==> src/rtl/seq_divider_if.sv <==
// Request/result bundle between a client and the iterative divider.
// start is a one-cycle request taken only while the divider is idle or done;
// done stays high with quotient/remainder/div_by_zero valid until the next accepted start.
interface seq_divider_if #(
    parameter int N = 8
);
    logic         start;
    logic [N-1:0] dividend;
    logic [N-1:0] divisor;
    logic         busy;
    logic         done;
    logic [N-1:0] quotient;
    logic [N-1:0] remainder;
    logic         div_by_zero;

    modport master (
        output start, dividend, divisor,
        input  busy, done, quotient, remainder, div_by_zero
    );

    modport slave (
        input  start, dividend, divisor,
        output busy, done, quotient, remainder, div_by_zero
    );
endinterface

==> src/rtl/seq_divider.sv <==
// Iterative unsigned restoring divider: one quotient bit per clock, restore
// folded into the same cycle, held done flag and divide-by-zero shortcut.
module seq_divider #(
    parameter int N = 8
) (
    input  logic        clk,
    input  logic        rst_n,
    seq_divider_if.slave bus,
    output logic [1:0]  dbg_state
);
    localparam int CW = $clog2(N + 1);

    localparam logic [1:0] S_IDLE = 2'd0;
    localparam logic [1:0] S_ITER = 2'd1;
    localparam logic [1:0] S_DONE = 2'd2;

    localparam logic [CW-1:0] CNT_INIT = CW'(N);
    localparam logic [CW-1:0] CNT_ONE  = CW'(1);

    logic [1:0]    state_q, state_d;
    logic [N:0]    a_q, a_d;
    logic [N-1:0]  q_q, q_d;
    logic [N-1:0]  m_q, m_d;
    logic [CW-1:0] cnt_q, cnt_d;
    logic          dbz_q, dbz_d;

    logic [N:0]    shifted;
    logic [N:0]    trial;
    logic          a_msb_unused;

    // A never exceeds M after a step, so its top bit carries no information
    // into the next shift; it only exists to keep the trial subtract N+1 wide.
    assign a_msb_unused = a_q[N];

    always_comb begin
        state_d = state_q;
        a_d     = a_q;
        q_d     = q_q;
        m_d     = m_q;
        cnt_d   = cnt_q;
        dbz_d   = dbz_q;
        shifted = {a_q[N-1:0], q_q[N-1]};
        trial   = shifted - {1'b0, m_q};

        case (state_q)
            S_IDLE, S_DONE: begin
                if (bus.start) begin
                    if (bus.divisor != '0) begin
                        q_d     = bus.dividend;
                        m_d     = bus.divisor;
                        a_d     = '0;
                        cnt_d   = CNT_INIT;
                        dbz_d   = 1'b0;
                        state_d = S_ITER;
                    end else begin
                        q_d     = '1;
                        a_d     = {1'b0, bus.dividend};
                        dbz_d   = 1'b1;
                        state_d = S_DONE;
                    end
                end
            end
            S_ITER: begin
                if (trial[N]) begin
                    a_d = shifted;
                    q_d = {q_q[N-2:0], 1'b0};
                end else begin
                    a_d = trial;
                    q_d = {q_q[N-2:0], 1'b1};
                end
                cnt_d = cnt_q - CNT_ONE;
                if (cnt_q == CNT_ONE) begin
                    state_d = S_DONE;
                end
            end
            default: begin
                state_d = S_IDLE;
            end
        endcase
    end

    always_ff @(posedge clk or negedge rst_n) begin
        if (!rst_n) begin
            state_q <= S_IDLE;
            a_q     <= '0;
            q_q     <= '0;
            m_q     <= '0;
            cnt_q   <= '0;
            dbz_q   <= 1'b0;
        end else begin
            state_q <= state_d;
            a_q     <= a_d;
            q_q     <= q_d;
            m_q     <= m_d;
            cnt_q   <= cnt_d;
            dbz_q   <= dbz_d;
        end
    end

    assign bus.busy        = (state_q == S_ITER);
    assign bus.done        = (state_q == S_DONE);
    assign bus.quotient    = q_q;
    assign bus.remainder   = a_q[N-1:0];
    assign bus.div_by_zero = dbz_q;
    assign dbg_state       = state_q;
endmodule

==> src/flat_wrapper.sv <==
// flat-port wrapper written by rule: the top's interface ports become plain ports
module seq_divider_flat 
#(
    parameter int N = 8
)
  (clk, rst_n, dbg_state, bus_start, bus_dividend, bus_divisor, bus_busy, bus_done, bus_quotient, bus_remainder, bus_div_by_zero);
  seq_divider_if #(.N(N)) bus_i ();
  input  logic clk;
  input  logic rst_n;
  output logic [1:0] dbg_state;
  input wire logic [$bits(bus_i.start)-1:0] bus_start;
  input wire logic [$bits(bus_i.dividend)-1:0] bus_dividend;
  input wire logic [$bits(bus_i.divisor)-1:0] bus_divisor;
  output wire logic [$bits(bus_i.busy)-1:0] bus_busy;
  output wire logic [$bits(bus_i.done)-1:0] bus_done;
  output wire logic [$bits(bus_i.quotient)-1:0] bus_quotient;
  output wire logic [$bits(bus_i.remainder)-1:0] bus_remainder;
  output wire logic [$bits(bus_i.div_by_zero)-1:0] bus_div_by_zero;
  assign bus_i.start = bus_start;
  assign bus_i.dividend = bus_dividend;
  assign bus_i.divisor = bus_divisor;
  assign bus_busy = bus_i.busy;
  assign bus_done = bus_i.done;
  assign bus_quotient = bus_i.quotient;
  assign bus_remainder = bus_i.remainder;
  assign bus_div_by_zero = bus_i.div_by_zero;
  seq_divider #(.N(N)) u_core (.clk(clk), .rst_n(rst_n), .bus(bus_i), .dbg_state(dbg_state));
endmodule
==> config.mk <==
export PLATFORM = asap7
export DESIGN_NAME = seq_divider_flat
export DESIGN_NICKNAME = d
export VERILOG_FILES = /design/src/rtl/seq_divider_if.sv /design/src/rtl/seq_divider.sv /design/src/flat_wrapper.sv
export SDC_FILE = /design/constraint.sdc
export NUM_CORES = 1
export LEC_CHECK = 0
export BUFFER_PORTS_ARGS = -buffer_cell BUFx3_ASAP7_75t_R
export CAP_MARGIN = 40
export CORE_MARGIN = 3
export CORE_UTILIZATION = 61
export CORNER = TC
export CTS_CLUSTER_DIAMETER = 50
export DETAILED_ROUTE_END_ITERATION = 16
export HOLD_SLACK_MARGIN = 5.0
export PLACE_DENSITY = 0.9
export REMOVE_ABC_BUFFERS = 1
export SLEW_MARGIN = 10
export SYNTH_ARGS = -nofsm -noshare
export SYNTH_HDL_FRONTEND = slang
export SYNTH_SLANG_ARGS = --single-unit
==> constraint.sdc <==
# times in ps, capacitances in fF
create_clock -name clk -period 670 [get_ports clk]
set_input_delay 33.5 -clock clk [delete_from_list [all_inputs] [get_ports clk]]
set_output_delay 33.5 -clock clk [all_outputs]
set_load 5 [all_outputs]
==> run summary, run 1 <==
run status: complete, no violations
Synth async-reset ratio: 100%
Final Cycle Share: 55.3%
Synth cell types: 35
Hold Crit Class: in2async
I/O Buffers: 39
post-synthesis adder-cell area fraction: 1.58%
Max Slew Vio Count: 0
HPWL after DPL: 548 um
Num Clock Sinks: 31
final hold viol count: 0
Switching Share: 43.3%
CP bufs+invs: 2
Worst Setup SP: u_core.dbg_state[0]
Placed Cells: 320
startpoint types: flop
Pwr Total: 0.527 mW
final net count: 308
vias per cell: 7.09
critical path cell sequence: INVx2, NAND2x1, INVx2, NOR2x1, AO32x1, OR4x1
full die area: 168 um2
Pint: 0.299 mW
largest net degree at the start of global routing: 28
Final Util: 82.2%
Clock Tree Root: BUFx2
non-filler instance count after layout: 337
CP dominant cell by count: INVx2
DR vias: 2390
Combinational Power Share: 67.5%
clock share of power: 8.6%
sequential area share after synthesis: 39.7%
Row Count: 24
Max Cap Viol: 0
CP max-delay cell: DFFASRHQNx1
worst r2r src: u_core.dbg_state[0]
first-pass GRT wire length: 1100 um
net switching power: 0.228 mW
RD Place Congestion: 0.545
Setup Buffers After CTS: 0
Initial Util: 66.0%
Synth Flop Type: DFFASRHQNx1
Area Growth Syn to Fin: 24.4%
crit path max fanout: 27
P_leak: 24.4 nW
worst-case clock buffer depth: 2
synthesized area: 29.6 um2
Clock transition at path regs: 31 ps
TritonCTS clock tree: done
largest family of logic cells by synthesized area: compound AO/OA/AOI/OAI gates
Die Y: 13.0 um
CTS Buf Count: 5
ANT nets after route: 0
setup TNS: 0 ps
wire length on M4: 109 um
Initial DRC Count: 104
post-synthesis simple-gate area fraction: 19.1%
WS Path Type: reg2reg
CP Data Required Time: 717 ps
placed cell area: 35.2 um2
total grt overflow: 0
H-tree levels: 2
number of gates resized after CTS: 0
DRT Wirelength: 705 um
number of global-route vias before repair: 2176
number of top-level pins: 40
layout cell share with drive strength beyond 1: 39.4%
Yosys warning total: 1
Slew @ Worst Pin: 123 ps
clock latency at the later pin of the worst-skew pair: 51 ps
Max IR drop VDD: 2.92 mV
GRT Overall Usage: 5.13%
Synth Area per Inst: 0.141 um2
relative slew slack: 61.6%
ANT cells: 0
crit end category: flop
PD cells: 14300 nW/um2
Hold WS: 12.4 ps
RSZ-0062 raised after global routing: false
data arrival time of the critical path: 417 ps
Final min period: 371 ps
CORE AREA: 44.8 um2
DRC errors left: 0
Max Clock Freq: 2700 MHz
DRT M2 WL: 224 um
Max Clock Skew: 4.89 ps
Largest stage delay, worst path: 96 ps
routed wl M3: 319 um
CP delay by family, top: simple AND/OR/NAND/NOR gates
WL/cell: 2.09 um
Post-Place Worst Slack: 310 ps
first-pass detailed-route iteration total: 2
final setup violation count: 0
#FFs+latches synth: 31
die width: 13.0 um
xor/xnor cell area share of the yosys netlist: 6.60%
fill count: 223
post-synthesis compound-gate area fraction: 26.7%
sequential fraction of design power: 23.9%
final instance area: 36.8 um2
Final WS setup: 299 ps
cell count after synthesis: 210
==> timing repair <==
action	4_1_cts	5_1_grt
hold endpoints to repair	36	0
setup endpoints to repair	0	0
hold buffers	9	0
==> flip-flops by register name (all words and copies together) (netlist names) <==
signal,flops
u_core.m_q,8
u_core.a_q,8
u_core.cnt_q,4
u_core.dbg_state,2
u_core.bus.quotient,8
u_core.bus.div_by_zero,1
==> kinds of logic after synthesis <==
kind of cell / after synthesis
adder cells (fa/ha/maj): 3
AND/OR/NAND/NOR: 61
buffers and inverters: 35
flip-flops: 31
other: 1
AO/OA/AOI/OAI: 67
XOR/XNOR: 12
==> worst min-delay path: cells and delay by family <==
| kind | cells | cell delay [ps] |
|---|---|---|
| buffers and inverters | 3 | 66 |
==> final timing paths <==
check,end,slack (ps),cells past startpoint
min in group clk,u_core.m_q[2],15,3
min reg2reg,u_core.bus.quotient[2],61,1
max in group asynchronous,u_core.a_q[4],590,4
max reg2reg,u_core.a_q[2],299,6
max,u_core.a_q[2],299,6
min,u_core.m_q[7],12,3
==> cell usage in the layout (no fill, tap or decap), types with 9 or more instances in the layout <==
master        n
BUFx3        39
DFFASRHQNx1  31
TIEHIx1      31
AO21x1       26
INVx1        23
BUFx2        14
AND3x1       13
AND2x2       12
NAND2x1       9
OA21x2        9
==> power by group through the flow <==
stage | logic (mW) | clock network (mW) | registers, mW
after floorplan | 0.292 | 0 | 0.123
after global placement | 0.350 | 0 | 0.127
after detailed placement | 0.351 | 0 | 0.128
after CTS | 0.355 | 0.0453 | 0.126
after global routing | 0.370 | 0.0469 | 0.128
final | 0.356 | 0.0455 | 0.126
==> layout make-up <==
cell class / instances / area [um2] / area share, %
clock buffer: 8 / 0.977 / 2.65
inverter: 28 / 1.31 / 3.56
multi-input combinational: 143 / 16.0 / 43.3
sequential: 31 / 11.8 / 31.9
tap: 48 / 1.40 / 3.80
tie: 31 / 1.36 / 3.68
timing repair buffer: 48 / 4.07 / 11.0
==> synthesized netlist by cell type (2+ instances only) <==
master / number / area share (%)
DFFASRHQNx1: 31 / 40
AO21x1: 26 / 7.7
INVx1: 23 / 3.4
AND3x1: 13 / 3.8
AND2x2: 12 / 3.5
NAND2x1: 9 / 2.7
OA21x2: 9 / 3.1
OA222x2: 7 / 4.1
OR3x1: 7 / 2.1
AO32x1: 6 / 2.4
BUFx2: 6 / 1.5
NOR2x1: 6 / 1.8
OR2x2: 5 / 1.5
XNOR2x2: 5 / 2.7
XOR2x2: 5 / 2.7
AO221x1: 4 / 2.0
INVx2: 4 / 0.79
OA211x2: 4 / 1.6
AND4x1: 3 / 1.0
OAI21x1: 3 / 1.2
AO22x1: 2 / 0.89
AO31x2: 2 / 1.6
AOI21x1: 2 / 0.79
MAJx2: 2 / 0.89
NOR3x1: 2 / 1.1
OR4x1: 2 / 0.69
XNOR2x1: 2 / 1.2
==> layer usage <==
layer,GRT usage [%],vias up
M5,2.49,2
M1,-,867
M7,0,-
M3,9.34,202
M4,2.81,40
M6,0,0
M2,10.6,1279
No activity file was read; power rests on OpenSTA's default activity.
==> inputs of run 2 (changes only) <==
--- a/config.mk
+++ b/config.mk
@@ -8,12 +8,12 @@
 export BUFFER_PORTS_ARGS = -buffer_cell BUFx3_ASAP7_75t_R
 export CAP_MARGIN = 40
 export CORE_MARGIN = 3
-export CORE_UTILIZATION = 61
+export CORE_UTILIZATION = 57
 export CORNER = TC
 export CTS_CLUSTER_DIAMETER = 50
 export DETAILED_ROUTE_END_ITERATION = 16
 export HOLD_SLACK_MARGIN = 5.0
-export PLACE_DENSITY = 0.9
+export PLACE_DENSITY = 0.85
 export REMOVE_ABC_BUFFERS = 1
 export SLEW_MARGIN = 10
 export SYNTH_ARGS = -nofsm -noshare
==> constraint.sdc (replaced) <==
# times in ps, capacitances in fF
create_clock -name clk -period 370 [get_ports clk]
set_input_delay 18.5 -clock clk [delete_from_list [all_inputs] [get_ports clk]]
set_output_delay 18.5 -clock clk [all_outputs]
set_load 5 [all_outputs]
==> run 2 against run 1 <==
Die area up 3.8%. Sequential share of layout area down 0.78 points. Power increased by 81%. Routed wire length up 2.3%. First-iteration DRC count fell by 12%. Fmax grew 3.6%. Core utilization is 3.8 points lower. Cell area grew 2.5%. Via count is 0.17% lower. Critical endpoint unchanged.
==> run summary, run 2 (synthesized netlist as in run 1, its figures left out) <==
run status: complete, no violations (unchanged)
Max Clock Skew: 4.90 ps (was 4.89 ps)
Initial Util: 61.5% (was 66.0%)
first-pass detailed-route iteration total: 3 (was 2)
CP Data Required Time: 404 ps (was 717 ps)
Clock transition at path regs: 30 ps (was 31 ps)
crit end category: flop (unchanged)
CORE AREA: 48.1 um2 (was 44.8 um2)
HPWL after DPL: 562 um (was 548 um)
worst-case clock buffer depth: 2 (unchanged)
Hold WS: 7.41 ps (was 12.4 ps)
ANT cells: 0 (unchanged)
R2R setup slack: 12 ps (was 299 ps)
R2R depth: 10 (was 6)
CTS Buf Count: 5 (unchanged)
Final Util: 78.4% (was 82.2%)
RSZ-0062 raised after global routing: false (unchanged)
startpoint types: flop (unchanged)
Reg-to-Reg End: u_core.a_q[2] (unchanged)
CP max-delay cell: DFFASRHQNx1 (unchanged)
setup TNS: 0 ps (unchanged)
area of the multi-input gates: 16.0 um2 (unchanged)
Max IR drop VDD: 5.27 mV (was 2.92 mV)
PD cells: 25300 nW/um2 (was 14300 nW/um2)
die width: 13.2 um (was 13.0 um)
Worst Setup SP: u_core.m_q[0] (was u_core.dbg_state[0])
layout cell share with drive strength beyond 1: 42.1% (was 39.4%)
clock latency at the later pin of the worst-skew pair: 51 ps (about the same)
Area Growth Syn to Fin: 27.5% (was 24.4%)
Hold Crit Class: in2reg (was in2async)
ANT nets after route: 0 (unchanged)
Max Clock Freq: 2790 MHz (was 2700 MHz)
final hold viol count: 0 (unchanged)
Placed Cells: 324 (was 320)
Clock Tree Root: BUFx2 (unchanged)
Max Slew Vio Count: 0 (unchanged)
Row Count: 25 (was 24)
number of gates resized after CTS: 0 (unchanged)
CP dominant cell by count: OA211x2 (was INVx2)
data arrival time of the critical path: 392 ps (was 417 ps)
Final min period: 358 ps (was 371 ps)
total grt overflow: 0 (unchanged)
placed cell area: 35.4 um2 (was 35.2 um2)
final setup violation count: 0 (unchanged)
Die Y: 13.2 um (was 13.0 um)
worst setup path end: u_core.a_q[2] (unchanged)
WS Path Type: reg2reg (unchanged)
TritonCTS clock tree: done (unchanged)
largest net degree at the start of global routing: 32 (was 28)
fill count: 261 (was 223)
Num Clock Sinks: 31 (unchanged)
non-filler instance count after layout: 352 (was 337)
full die area: 174 um2 (was 168 um2)
highest-count cells in the layout ignoring fill and taps: BUFx3, DFFASRHQNx1, TIEHIx1 (unchanged)
Seq. cell area: 11.8 um2 (unchanged)
vias per cell: 6.78 (was 7.09)
DRC errors left: 0 (unchanged)
DRT Wirelength: 721 um (was 705 um)
GRT Overall Usage: 4.98% (was 5.13%)
most common cell after layout, fill and taps aside: BUFx3 (unchanged)
final instance area: 37.7 um2 (was 36.8 um2)
Final Cycle Share: 96.7% (was 55.3%)
Max Cap Viol: 0 (unchanged)
final net count: 321 (was 308)
relative slew slack: 56.4% (was 61.6%)
H-tree levels: 2 (unchanged)
P_leak: 25.1 nW (was 24.4 nW)
first-pass GRT wire length: 1130 um (was 1100 um)
RD Place Congestion: 0.534 (was 0.545)
Slew @ Worst Pin: 139 ps (was 123 ps)
number of top-level pins: 40 (unchanged)
critical path cell sequence: INVx1, AND2x2, FAx1, MAJx2, OA211x2, OA211x2, AOI211x1, BUFx6f, AND3x1, OR4x1 (was INVx2, NAND2x1, INVx2, NOR2x1, AO32x1, OR4x1)
I/O Buffers: 39 (unchanged)
crit path max fanout: 8 (was 27)
DR vias: 2386 (was 2390)
Initial DRC Count: 92 (was 104)
number of global-route vias before repair: 2215 (was 2176)
WL/cell: 2.05 um (was 2.09 um)
worst r2r src: u_core.m_q[0] (was u_core.dbg_state[0])
Largest stage delay, worst path: 69 ps (was 96 ps)
run 2: cell types whose count changed in the layout (fill, tap and decap cells not counted), sizes merged:
cell  previous run  this run
BUF             56        69
run 2: worst min path at each step:
stage / startpoint / to / depth (start not counted)
after global routing: bus_dividend[3] / u_core.bus.quotient[3] / 3
after CTS: bus_dividend[0] / u_core.bus.quotient[0] / 3
after detailed placement: rst_n / u_core.bus.quotient[6] / 1
after global placement: rst_n / u_core.bus.div_by_zero / 1
final: bus_dividend[3] / u_core.bus.quotient[3] / 3
after floorplan: rst_n / u_core.a_q[0] / 0
run 2: critical path: cells and delay by family, from the launching register on:
family	cells	cell delay, ps
buf+inv	2	44
compound gates	3	97
fa+ha+maj	2	61
flops	1	69
simple gates	3	67
run 2: layout make-up:
| type | instances | area share, % |
|---|---|---|
| Tie cell | 31 | 3.59 |
| Multi-Input combinational cell | 143 | 42.3 |
| Clock buffer | 8 | 2.09 |
| Inverter | 28 | 3.48 |
| Sequential cell | 31 | 31.1 |
| Tap cell | 50 | 3.86 |
| Timing Repair Buffer | 61 | 13.6 |
run 2: report_power, final:
| group | switching (mW) | total (mW) | internal (mW) |
|---|---|---|---|
| clock network | 0.0339 | 0.0682 | 0.0343 |
| registers | 0.0525 | 0.228 | 0.176 |
| logic | 0.327 | 0.659 | 0.332 |
run 2: per-stage QoR:
step                      power, mW  setup WS (ps)
final                         0.955           12.0
after detailed placement      0.873           5.53
after global placement        0.867           13.7
after CTS                     0.944           2.00
after floorplan               0.752           22.6
after global routing          0.992           3.79
run 2: timing repair:
item	4_1_cts	5_1_grt
hold endpoints to repair	41	1
setup buffers	0	1
hold buffers	18	1
endpoints found under the setup margin	0	6
run 2: routing by layer:
| layer | GRT usage (%) | part of all wire [%] | routed length, um |
|---|---|---|---|
| M2 | 9.60 | 30 | 218 |
| M3 | 9.64 | 49 | 351 |
| M4 | 2.86 | 14 | 104 |
| M5 | 2.23 | 6.4 | 46 |
| M6 | 0 | 0 | 0 |
| M7 | 0 | 0 | 0 |
==> inputs of run 3 (changes only) <==
--- a/config.mk
+++ b/config.mk
@@ -10,10 +10,9 @@
 export CORE_MARGIN = 3
 export CORE_UTILIZATION = 57
 export CORNER = TC
-export CTS_CLUSTER_DIAMETER = 50
 export DETAILED_ROUTE_END_ITERATION = 16
 export HOLD_SLACK_MARGIN = 5.0
-export PLACE_DENSITY = 0.85
+export PLACE_DENSITY = 0.87
 export REMOVE_ABC_BUFFERS = 1
 export SLEW_MARGIN = 10
 export SYNTH_ARGS = -nofsm -noshare
==> run 3 against run 2 <==
Cell area decreased by 0.15%. Sequential share of layout area about the same. Non-clock buffer count unchanged. Fmax decreased by 0.50%. Power about the same. Core utilization decreased by 0.12 points. Die area unchanged. Clock skew increased by 0.36 ps. Routed wire length decreased by 0.83%. Register-to-register slack got worse by 2 ps. Largest cell class unchanged. Largest power group unchanged. Highest routed layer unchanged.
==> run summary, run 3 (synthesized netlist as in run 1, its figures left out) <==
final net count: 321 (unchanged)
ANT cells: 0 (unchanged)
H-tree levels: 2 (unchanged)
Final Cycle Share: 97.2% (was 96.7%)
relative slew slack: 57.7% (was 56.4%)
WHS Endpoint: u_core.bus.quotient[3] (unchanged)
R2R setup slack: 10 ps (was 12 ps)
Max Cap Viol: 0 (unchanged)
area of the multi-input gates: 16.0 um2 (unchanged)
GRT Overall Usage: 4.98% (about the same)
die width: 13.2 um (unchanged)
largest net degree at the start of global routing: 32 (unchanged)
CTS Buf Count: 5 (unchanged)
CP dominant cell by count: OA211x2 (unchanged)
Row Count: 25 (unchanged)
most common cell after layout, fill and taps aside: BUFx3 (unchanged)
P_leak: 25.0 nW (was 25.1 nW)
worst r2r src: u_core.m_q[0] (unchanged)
number of top-level pins: 40 (unchanged)
crit path max fanout: 8 (unchanged)
I/O Buffers: 39 (unchanged)
vias per cell: 6.85 (was 6.78)
final hold viol count: 0 (unchanged)
startpoint types: flop (unchanged)
Reg-to-Reg End: u_core.a_q[7] (was u_core.a_q[2])
Largest stage delay, worst path: 70 ps (was 69 ps)
Hold WS: 8.23 ps (was 7.41 ps)
RD Place Congestion: 0.547 (was 0.534)
Hold Crit Class: in2reg (unchanged)
PD cells: 25400 nW/um2 (was 25300 nW/um2)
data arrival time of the critical path: 395 ps (was 392 ps)
DR vias: 2412 (was 2386)
R2R depth: 10 (unchanged)
fill count: 241 (was 261)
Area Growth Syn to Fin: 27.4% (was 27.5%)
Die Y: 13.2 um (unchanged)
Num Clock Sinks: 31 (unchanged)
Pwr Total: 0.955 mW (about the same)
TritonCTS clock tree: done (unchanged)
Final min period: 360 ps (was 358 ps)
WS Path Type: reg2reg (unchanged)
hold path depth: 3 (unchanged)
DRC errors left: 0 (unchanged)
HP Start: bus_dividend[3] (unchanged)
Final Util: 78.3% (was 78.4%)
DRT Wirelength: 715 um (was 721 um)
run status: complete, no violations (unchanged)
full die area: 174 um2 (unchanged)
final setup violation count: 0 (unchanged)
first-pass GRT wire length: 1130 um (about the same)
Clock transition at path regs: 31 ps (was 30 ps)
Max Slew Vio Count: 0 (unchanged)
critical path cell sequence: INVx1, AND2x2, FAx1, MAJx2, OA211x2, OA211x2, AOI211x1, BUFx6f, AO32x1, OR2x2 (was INVx1, AND2x2, FAx1, MAJx2, OA211x2, OA211x2, AOI211x1, BUFx6f, AND3x1, OR4x1)
setup TNS: 0 ps (unchanged)
first-pass detailed-route iteration total: 4 (was 3)
clock latency at the later pin of the worst-skew pair: 52 ps (was 51 ps)
Max IR drop VDD: 5.27 mV (about the same)
Slew @ Worst Pin: 135 ps (was 139 ps)
highest-count cells in the layout ignoring fill and taps: BUFx3, DFFASRHQNx1, TIEHIx1 (unchanged)
CP bufs+invs: 2 (unchanged)
Clock Tree Root: BUFx2 (unchanged)
CP Data Required Time: 405 ps (was 404 ps)
Max Clock Freq: 2780 MHz (was 2790 MHz)
ANT nets after route: 0 (unchanged)
CP max-delay cell: DFFASRHQNx1 (unchanged)
Initial Util: 61.5% (unchanged)
crit end category: flop (unchanged)
CP delay by family, top: compound AO/OA/AOI/OAI gates (unchanged)
WL/cell: 2.03 um (was 2.05 um)
number of global-route vias before repair: 2243 (was 2215)
Seq. cell area: 11.8 um2 (unchanged)
HPWL after DPL: 561 um (was 562 um)
layout cell share with drive strength beyond 1: 42.1% (unchanged)
total grt overflow: 0 (unchanged)
CORE AREA: 48.1 um2 (unchanged)
Max Clock Skew: 5.26 ps (was 4.90 ps)
worst-case clock buffer depth: 2 (unchanged)
Initial DRC Count: 113 (was 92)
==> run 3: cell types whose count changed in the layout (fill, tap and decap cells not counted) <==
| cell | previous run | this run |
|---|---|---|
| BUFx3 | 41 | 42 |
| BUFx8 | 2 | 0 |
| BUFx10 | 0 | 1 |
==> run 3: through the flow <==
step                std cells  cell area, um2  setup slack (ps)
floorplan                 233            30.4              22.6
global placement          324            35.4              14.1
detailed placement        324            35.4              7.70
CTS                       349            37.4              10.5
global route              352            37.7             -2.80
finish                    352            37.7              10.2
==> run 3: final cells by class <==
type / count / area share, %
Clock buffer: 8 / 1.90
Sequential cell: 31 / 31.2
Timing Repair Buffer: 61 / 13.6
Multi-Input combinational cell: 143 / 42.3
Tie cell: 31 / 3.60
Tap cell: 50 / 3.87
Inverter: 28 / 3.48
==> run 3: power breakdown <==
part,internal (mW),total (mW),switching (mW)
Combinational,0.333,0.664,0.331
Clock,0.0302,0.0641,0.0339
Sequential,0.176,0.227,0.0514
==> run 3: worst min-delay path, cell delays in order <==
cell and delay [ps]:
BUFx3 14, OA222x2 26, AO21x1 18
==> run 3: routing by layer <==
layer / wire [um] / global-route usage [%] / vias up / part of all wire [%]
M7: 0 / 0 / - / 0
M1: - / - / 894 / -
M3: 333 / 9.45 / 189 / 47
M6: 0 / 0 / 0 / 0
M4: 117 / 3.11 / 35 / 16
M2: 222 / 9.77 / 1294 / 31
M5: 42 / 2.02 / 0 / 5.9
==> run 3: timing repair <==
item | in CTS | in global routing
setup endpoints to repair | 1 | 3
pin swaps | 1 | 1
resized for setup | 0 | 0
cloned | 0 | 0
hold endpoints to repair | 40 | 2
setup buffers | 1 | 1
hold buffers | 16 | 2
==> run 3: how the worst max path moves through the flow <==
stage	depth (start not counted)	from	slack, ps	end
2_1_floorplan	7	u_core.dbg_state[0]	23	u_core.a_q[7]
3_3_place_gp	9	u_core.m_q[0]	14	u_core.a_q[0]
3_5_place_dp	9	u_core.m_q[0]	8	u_core.a_q[0]
4_1_cts	10	u_core.m_q[0]	11	u_core.a_q[7]
5_1_grt	10	u_core.m_q[0]	-3	u_core.a_q[7]
6_report	10	u_core.m_q[0]	10	u_core.a_q[7]
